--- src/rtl/pe_lsb.sv ---
// LSB-first priority encoder: one-hot grant, inclusive/exclusive upward masks and binary index
// of the lowest asserted request. Purely combinational; CLK and nRST are interface-only.
module pe_lsb #(
    parameter int unsigned WIDTH       = 8,
    parameter int unsigned USE_ONE_HOT = 1,
    parameter int unsigned USE_COLD    = 1,
    parameter int unsigned USE_INDEX   = 1,
    localparam int unsigned IDX_W      = $clog2(WIDTH)
) (
    input  logic             CLK,
    input  logic             nRST,
    input  logic [WIDTH-1:0] req_vec,
    output logic [WIDTH-1:0] ack_one_hot,
    output logic [WIDTH-1:0] ack_mask,
    output logic [WIDTH-1:0] cold_ack_mask,
    output logic [IDX_W-1:0] ack_index
);

    localparam int unsigned LVLS = $clog2(WIDTH);

    logic [WIDTH-1:0] w_pfx [LVLS+1];
    logic [WIDTH-1:0] w_mask;
    logic [WIDTH-1:0] w_cold;
    logic [WIDTH-1:0] w_one_hot;
    logic [IDX_W-1:0] w_index;
    logic             w_unused;

    // Log-depth upward prefix-OR: after level k every bit sees the 2^(k+1) bits at and below it.
    assign w_pfx[0] = req_vec;
    for (genvar k = 0; k < int'(LVLS); k++) begin : g_pfx
        assign w_pfx[k+1] = w_pfx[k] | (w_pfx[k] << (2 ** k));
    end

    assign w_mask    = w_pfx[LVLS];
    assign w_cold    = {w_mask[WIDTH-2:0], 1'b0};
    assign w_one_hot = w_mask & ~w_cold;

    // OR-tree encoder: index bit b collects every one-hot line whose position has bit b set.
    always_comb begin
        w_index = '0;
        for (int unsigned b = 0; b < IDX_W; b++) begin
            for (int unsigned i = 0; i < WIDTH; i++) begin
                if (((i >> b) & 32'd1) != 32'd0) begin
                    w_index[b] = w_index[b] | w_one_hot[i];
                end
            end
        end
    end

    assign ack_mask = w_mask;

    if (USE_ONE_HOT != 0) begin : g_oh_on
        assign ack_one_hot = w_one_hot;
    end else begin : g_oh_off
        assign ack_one_hot = '0;
    end

    if (USE_COLD != 0) begin : g_cold_on
        assign cold_ack_mask = w_cold;
    end else begin : g_cold_off
        assign cold_ack_mask = '0;
    end

    if (USE_INDEX != 0) begin : g_idx_on
        assign ack_index = w_index;
    end else begin : g_idx_off
        assign ack_index = '0;
    end

    // Clock/reset exist for interface uniformity; intermediates may be dead when outputs are disabled.
    assign w_unused = ^{CLK, nRST, w_one_hot, w_cold, w_index};

endmodule

--- config.mk ---
export PLATFORM = asap7
export DESIGN_NAME = pe_lsb
export DESIGN_NICKNAME = d
export VERILOG_FILES = /design/src/rtl/pe_lsb.sv
export SDC_FILE = /design/constraint.sdc
export NUM_CORES = 1
export LEC_CHECK = 0
export BUFFER_PORTS_ARGS = -buffer_cell BUFx3_ASAP7_75t_R
export CAP_MARGIN = 20
export CORE_AREA = 1 1 5.1 5.3
export CORNER = TC
export DETAILED_ROUTE_END_ITERATION = 6
export DIE_AREA = 0 0 6.1 6.3
export GPL_TIMING_DRIVEN = 0
export PLACE_DENSITY = 0.69
export REMOVE_ABC_BUFFERS = 1
export SLEW_MARGIN = 10
export SYNTH_ARGS = -nofsm -noshare
export SYNTH_HDL_FRONTEND = slang
export SYNTH_SLANG_ARGS = --single-unit
--- constraint.sdc ---
# times in ps, capacitances in fF
create_clock -name vclk -period 210
set_input_delay 21 -clock vclk [all_inputs]
set_output_delay 21 -clock vclk [all_outputs]
set_load 1 [all_outputs]
### Word-level counts from Yosys, hierarchy flattened

Index checks and enable logic that the tools add are counted.

* register bits: 0
* input port bits: 10
* output and inout port bits: 27
* logic and storage cells: 14

* bitwise gates (word level): 14

Operator list (count)
* 8-bit OR: 3
* 1-bit OR: 9
* 8-bit bitwise AND: 1
* 8-bit inverter: 1

### Longest topological paths before layout

Gate-level depths: netlist (run 1).

* depth after elaboration: 8
* mapped depth: 5
* mapped depth without buffers: 3

### Worst setup path after synthesis (run 1)

OpenSTA, ideal clock, no wires.

* kind: input port to output port
* start point: input req_vec[2]
* end point: output cold_ack_mask[7]
* arrival: 168.2 ps
* data required time: 189.0 ps
* path slack: 20.8 ps
* stages on the path: 5
* path buffers: 2
* cell sequence: OR4x1 BUFx6f OR3x2 OR2x6 BUFx2

* cells in the longest elaborated chain, start to end: 3

RTL lines
* start, declared: line 12 `input logic [WIDTH-1:0] req_vec,`
* 8-bit OR (3 in a row): line 31 `assign w_pfx[k+1] = w_pfx[k] | (w_pfx[k] << (2 ** k));`
* end, declared: line 15 `output logic [WIDTH-1:0] cold_ack_mask,`

No other way between the ends.

### Worst setup path in the final report (run 1)

* start point: input req_vec[2]
* end point: output ack_mask[6]

* cells in the longest elaborated chain, start to end: 3

RTL lines
* 8-bit OR (3 in a row): line 31
* end, declared: line 14 `output logic [WIDTH-1:0] ack_mask,`

No other way between the ends.

==> run_results.csv, run 1 <==
group,metric,value,unit
worst_setup_path,cp.required,189,ps
global_route,grt_overflow,0,
worst_setup_path,crit_path_start,"req_vec[2]",
final_layout,nNetsFinal,81,
sta,rsz0062_at_grt,"no",
status,status,"complete, no violations",
logic_synthesis,syn_area,3.75,µm²
sta,tightest_slew,35.3,ps
detailed_routing,drc,0,
final_layout,stdcell_count,99,
floorplan,die_y,6.30,µm
floorplan,std_cell_rows,15,
floorplan,dieArea,38.4,µm²
sta,finalWorstSetupSlack,9.41,ps
detailed_routing,via_per_inst,4.40,
final_layout,regArea,0,µm²
global_route,grt_use_total,3.63,%
detailed_routing,drtIter0Drc,4,
worst_setup_path,crit_path_end_kind,"primary output",
global_route,grt_max_degree,9,
final_layout,diodes,0,
detailed_routing,drt_pass1_iterations,2,
final_layout,design.seq.count,0,
sta,period_share,95.5,%
global_route,busiest_layer,"M3",
power_and_ir_drop,leakagePower,0.00827,µW
floorplan,fp.dieW,6.10,µm
sta,relSlewSlack,89.0,%
min_path,hold_path.class,"in -> out",
placed_design,port_buffers,34,
placed_design,dp_slack,-6.73,ps
placed_design,gp_congestion,0.458,
sta,final-hold-violation-count,0,
placed_design,hpwl,101,µm
floorplan,pin_count,37,
global_route,grt_util_m2,6.61,%
sta,setup_viol,0,
logic_synthesis,yosys_warnings,1,
job,maxCapViolCount,0,
final_layout,final_cell_mix,"36 x BUFx3, 9 x INVx1, 4 x AND2x2, 3 x NOR2x1",
floorplan,fp.coreArea,16.4,µm²
logic_synthesis,netlist_instances,45,
final_layout,drive_gt1_share,69.6,%
detailed_routing,drt.antenna.violating_nets,0,
worst_setup_path,critical_path_arrival,180,ps
logic_synthesis,yosysUniqueCellTypes,20,
sta,max_freq,4990,MHz
detailed_routing,finalWirelength,111,µm
logic_synthesis,avgSynthCellArea,0.0833,µm²
final_layout,nFillCells,99,
detailed_routing,wl_per_cell,1.12,µm
global_route,grt.m4_usage,1.49,%
final_layout,syn2layout_area_growth,82.1,%
power_and_ir_drop,ir_drop,567,µV
final_layout,multi_input_area,2.36,µm²
final_layout,final_common_cell,"BUFx3",
final_layout,final_util,41.6,%
sta,whs,79.0,ps
power_and_ir_drop,p_per_area,3070,mW/mm²
sta,layout_min_cycle_time,201,ps
worst_setup_path,worstSetupStartpointType,"input port",
detailed_routing,vias,436,
global_route,grt_pass1_vias,458,
clocking,cts-hold-fix-buffers,0,
logic_synthesis,yosysSeqAreaShare,0,%
floorplan,start_util,22.8,%
worst_setup_path,path_max_fanout,6,
global_route,gr-usage-m3,7.32,%
power_and_ir_drop,fin_total_pwr,21.0,µW
min_path,hold_start,"req_vec[0]",
worst_setup_path,crit_type,"in -> out",
sta,drv_slew,0,
final_layout,clock_buffers,0,
global_route,grt_pass1_wl,186,µm
placed_design,place_inst,97,
==> synthesized netlist by cell type <==
master | number | area [µm²]
OR2x4 | 1 | 0.117
AND2x2 | 4 | 0.350
INVx1 | 9 | 0.394
AO221x1 | 1 | 0.146
NOR2x1 | 3 | 0.262
OR4x1 | 2 | 0.204
OAI21x1 | 1 | 0.117
OA211x2 | 1 | 0.117
BUFx3 | 1 | 0.0875
AND3x1 | 1 | 0.0875
BUFx6f | 1 | 0.146
OR3x2 | 1 | 0.102
OR2x2 | 2 | 0.175
AND4x1 | 1 | 0.102
OA21x2 | 1 | 0.102
BUFx2 | 10 | 0.729
OR5x1 | 1 | 0.117
OR2x6 | 1 | 0.175
TIELOx1 | 1 | 0.0437
OR3x1 | 2 | 0.175
==> layout make-up <==
cell class / instances / area share (%)
Tie cell: 1 / 0.641
Timing Repair Buffer: 36 / 46.2
Inverter: 9 / 5.77
Multi-Input combinational cell: 23 / 34.6
Tap cell: 30 / 12.8
==> power by group <==
group	internal, µW	total [µW]	switching [µW]
Sequential	0	0	0
Clock	0	0	0
Combinational	11.9	21.0	9.02
Total	11.9	21.0	9.02
==> metal layers <==
| metal | wire, µm | share of wire, % |
|---|---|---|
| M7 | 0 | 0 |
| M6 | 0 | 0 |
| M5 | 14 | 13 |
| M4 | 13 | 12 |
| M3 | 50 | 45 |
| M2 | 33 | 30 |
==> timing repair <==
item	CTS	global route
setup buffers	2	0
resized for setup	1	0
endpoints found under the setup margin	2	0
==> kinds of logic after synthesis <==
logic type             synth area share (%)
AOI/OAI and AO/OA                      12.8
and+or+nand+nor                        49.8
other                                  1.17
buffers and inverters                  36.2
==> through the flow <==
stage	TNS (ps)	cell area, µm²
2_1_floorplan	0	2.78
3_3_place_gp	-10.4	6.63
3_5_place_dp	-13.4	6.63
4_1_cts	0	6.82
5_1_grt	0	6.82
6_report	0	6.82
==> path summary, 6_finish.rpt <==
path,depth (start not counted),to,slack [ps]
worst max-delay path,5,ack_mask[6],9
worst min-delay path,2,ack_one_hot[0],79
==> critical path, stage by stage <==
cell,delay (ps)
BUFx3,18
OR4x2,52
OR3x2,42
OR2x6,28
BUFx3,18
(Power assumes the default switching activity.)
==> run 2: changes to the inputs <==
- REMOVE_ABC_BUFFERS: 1 -> not set
==> run_results.csv, run 2 (synthesized netlist as in run 1, its figures left out) <==
group,metric,value,unit
status,status,"complete, no violations",
detailed_routing,wl_m3,49,µm
floorplan,pin_count,37,
floorplan,fp.coreArea,16.4,µm²
sta,setup_viol,0,
power_and_ir_drop,p_int,14.0,µW
global_route,grt_pass1_wl,176,µm
detailed_routing,drc,0,
floorplan,dieArea,38.4,µm²
sta,fin_tns_setup,0,ps
detailed_routing,drt.antenna.violating_nets,0,
final_layout,diodes,0,
sta,relSlewSlack,88.9,%
detailed_routing,wl_m2,36,µm
placed_design,gp_congestion,0.478,
final_layout,regArea,0,µm²
detailed_routing,via_per_inst,4.61,
final_layout,drive_gt1_share,72.2,%
floorplan,start_util,22.8,%
detailed_routing,top_layer_used,"M5",
final_layout,design.seq.count,0,
power_and_ir_drop,clkPwrFrac,0,%
worst_setup_path,crit_family,"simple AND/OR/NAND/NOR gates",
floorplan,fp.dieW,6.10,µm
global_route,grt_max_degree,9,
final_layout,stdcell_count,109,
worst_setup_path,cp.required,189,ps
final_layout,final_common_cell,"BUFx3",
logic_synthesis,syn-num-nets,55,
placed_design,hpwl,103,µm
power_and_ir_drop,ir_drop,705,µV
sta,drv_slew,0,
worst_setup_path,crit_chain,"BUFx3 -> OR4x1 -> BUFx6f -> OR5x1 -> INVx1 -> BUFx3",
detailed_routing,wl_per_cell,1.06,µm
global_route,grt_use_total,3.27,%
final_layout,stdcell_area,7.74,µm²
worst_setup_path,crit_type,"in -> out",
power_and_ir_drop,switching_share,40.6,%
detailed_routing,drtIter0Drc,0,
worst_setup_path,worstSetupStartpointType,"input port",
power_and_ir_drop,switching_power,9.56,µW
final_layout,nNetsFinal,91,
sta,max_freq,4890,MHz
sta,whs,88.9,ps
sta,layout_min_cycle_time,205,ps
placed_design,place_inst,109,
sta,tightest_slew,35.5,ps
placed_design,port_buffers,34,
detailed_routing,finalWirelength,116,µm
placed_design,placed_area,7.60,µm²
floorplan,die_y,6.30,µm
power_and_ir_drop,p_comb_share,100.0,%
final_layout,final_cell_mix,"34 x BUFx3, 9 x INVx1, 8 x BUFx2, 4 x AND2x2, 3 x NOR2x1",
global_route,grt_pass1_vias,477,
detailed_routing,drt_pass1_iterations,1,
global_route,grt_overflow,0,
worst_setup_path,cpPeakStageDelay,48,ps
power_and_ir_drop,leakagePower,0.00988,µW
power_and_ir_drop,p_seq_share,0,%
floorplan,std_cell_rows,15,
detailed_routing,m4_length,22,µm
sta,rsz0062_at_grt,"no",
final_layout,clock_buffers,0,
worst_setup_path,path_max_fanout,7,
worst_setup_path,crit_top_cell,"BUFx3",
min_path,hold_path.class,"in -> out",
worst_setup_path,crit_path_end_kind,"primary output",
sta,period_share,97.4,%
worst_setup_path,critical_path_arrival,184,ps
worst_setup_path,crit_buf_inv,4,
job,maxCapViolCount,0,
worst_setup_path,critical-path-slowest-cell,"OR5x1",
power_and_ir_drop,p_per_area,3040,mW/mm²
final_layout,syn2layout_area_growth,107,%
sta,final-hold-violation-count,0,
detailed_routing,vias,502,
-- run 2: worst paths after layout --
kind / endpoint / start / cells past startpoint
worst min-delay path: ack_one_hot[3] / req_vec[3] / 3
worst max-delay path: ack_one_hot[7] / req_vec[1] / 6
-- run 2: final cells by class --
cell class / count / area, µm²
plain buffers: 10 / 0.816
inverters: 9 / 0.394
multi-input cells: 23 / 2.35
repair buffers: 36 / 3.27
fillers: 100 / 8.66
tie cells: 1 / 0.0437
well taps: 30 / 0.875
-- run 2: power by group through the flow --
stage	logic, µW	clock network (µW)	registers (µW)
floorplan	9.95	0	0
global placement	23.2	0	0
detailed placement	23.3	0	0
CTS	24.1	0	0
global route	24.7	0	0
finish	23.6	0	0
-- run 2: worst min-delay path, stage by stage --
cell and delay [ps]:
BUFx3 16, AND3x1 14, BUFx3 17
-- run 2: routing by layer --
layer	track usage (%)	up-vias
M1	-	200
M2	6.61	245
M3	5.94	43
M4	2.06	14
M5	1.52	0
M6	0	0
M7	0	-
-- run 2: metrics by stage --
step,total power (µW),setup WS (ps),utilization (%)
floorplan,9.95,20.8,-
global placement,23.2,-18.0,46.3
detailed placement,23.3,-18.6,46.3
CTS,24.1,-3.33,48.1
global route,24.7,2.21,47.2
finish,23.6,5.36,47.2
-- run 2: timing repair --
action                                  in CTS  in global routing
endpoints found under the setup margin       2                  4
hold buffers                                 0                  0
setup buffers                                2                  0
resized for setup                            4                  0
pin swaps                                    3                  1
==> run 3: changes to the inputs <==
- PLACE_DENSITY: 0.69 -> 0.55
==> run_results.csv, run 3 (synthesized netlist as in run 1, its figures left out) <==
group,metric,value,unit
min_path,hold_start,"req_vec[3]",
sta,rsz0062_at_grt,"no",
sta,drv_slew,0,
floorplan,std_cell_rows,15,
detailed_routing,drt.antenna.violating_nets,0,
final_layout,nFillCells,106,
placed_design,hpwl,104,µm
final_layout,drive_gt1_share,72.2,%
worst_setup_path,crit_path_start,"req_vec[3]",
worst_setup_path,cp.required,189,ps
power_and_ir_drop,fin_total_pwr,23.5,µW
global_route,grt_use_total,3.61,%
worst_setup_path,critical_path_arrival,182,ps
placed_design,port_buffers,34,
final_layout,final_cell_mix,"34 x BUFx3, 9 x INVx1, 8 x BUFx2, 4 x AND2x2, 3 x NOR2x1",
worst_setup_path,crit_path_end_kind,"primary output",
final_layout,nNetsFinal,91,
final_layout,final_util,47.2,%
sta,final-hold-violation-count,0,
min_path,hold_path.class,"in -> out",
global_route,grt_pass1_wl,193,µm
power_and_ir_drop,ir_drop,612,µV
floorplan,fp.dieW,6.10,µm
sta,period_share,96.8,%
final_layout,diodes,0,
power_and_ir_drop,leakagePower,0.00988,µW
sta,tightest_slew,36.0,ps
worst_setup_path,setup.worst_path.end,"cold_ack_mask[5]",
sta,setup_viol,0,
final_layout,clock_buffers,0,
detailed_routing,drtIter0Drc,3,
detailed_routing,drc,0,
status,status,"complete, no violations",
floorplan,pin_count,37,
final_layout,design.seq.count,0,
detailed_routing,drt_pass1_iterations,2,
logic_synthesis,syn-num-nets,55,
worst_setup_path,worstSetupStartpointType,"input port",
final_layout,multi_input_area,2.35,µm²
floorplan,dieArea,38.4,µm²
worst_setup_path,path_max_fanout,7,
final_layout,regArea,0,µm²
power_and_ir_drop,p_per_area,3030,mW/mm²
detailed_routing,vias,459,
floorplan,start_util,22.8,%
sta,layout_min_cycle_time,203,ps
global_route,grt_max_degree,9,
placed_design,dp_slack,-18.8,ps
final_layout,syn2layout_area_growth,107,%
detailed_routing,finalWirelength,116,µm
job,maxCapViolCount,0,
sta,relSlewSlack,88.7,%
floorplan,die_y,6.30,µm
floorplan,fp.coreArea,16.4,µm²
global_route,grt_overflow,0,
detailed_routing,via_per_inst,4.21,
sta,finalWorstSetupSlack,6.62,ps
detailed_routing,wl_per_cell,1.06,µm
worst_setup_path,crit_type,"in -> out",
global_route,grt_pass1_vias,454,
final_layout,final_common_cell,"BUFx3",
placed_design,gp_congestion,0.484,
sta,max_freq,4920,MHz
## run 3: cell counts in the layout (fill, tap and decap cells not counted)
No cell type changed its count.
## run 3: area by class of cell
class / instances / area share (%)
Timing Repair Buffer: 36 / 42.2
Tie cell: 1 / 0.565
Buffer: 10 / 10.5
Inverter: 9 / 5.08
Multi-Input combinational cell: 23 / 30.3
Tap cell: 30 / 11.3
## run 3: power breakdown
group / total [µW] / internal (µW) / switching, µW
Clock: 0 / 0 / 0
Sequential: 0 / 0 / 0
Combinational: 23.5 / 14.0 / 9.50
## run 3: layer usage
layer	vias to the layer above	share of wire (%)	global-route usage [%]	wire, µm
M1	200	-	-	-
M2	212	39	8.44	45
M3	35	38	6.27	44
M4	12	16	2.18	19
M5	0	5.2	0.979	6
M6	0	0	0	0
M7	-	0	0	0
## run 3: critical path, stage by stage
cell    delay, ps
BUFx3          17
OR4x1          45
BUFx6f         24
OR2x2          24
BUFx6f         17
BUFx3          16
BUFx3          17
## run 3: what timing repair did
| item | in CTS | in global routing |
|---|---|---|
| setup endpoints to repair | 2 | 4 |
| pin swaps | 3 | 1 |
| setup buffers | 2 | 0 |
| gates cloned | 0 | 0 |
| gates resized for setup | 4 | 0 |
| hold buffers | 0 | 0 |
## run 3: stage by stage
stage	instances	setup TNS, ps	hold WS, ps	area [µm²]
after floorplan	45	0	55.0	3.75
after global placement	109	-20.1	89.7	7.60
after detailed placement	109	-19.9	89.4	7.60
after CTS	110	-5.81	89.4	7.89
after global routing	109	0	90.9	7.74
final	109	0	89.2	7.74
## run 3: worst min path at each step
stage | depth (start not counted) | slack (ps) | end
floorplan | 1 | 55 | ack_one_hot[3]
finish | 3 | 89 | ack_one_hot[3]
CTS | 3 | 89 | ack_one_hot[3]
global route | 3 | 91 | ack_one_hot[3]
global placement | 3 | 90 | ack_one_hot[3]
detailed placement | 3 | 89 | ack_one_hot[3]
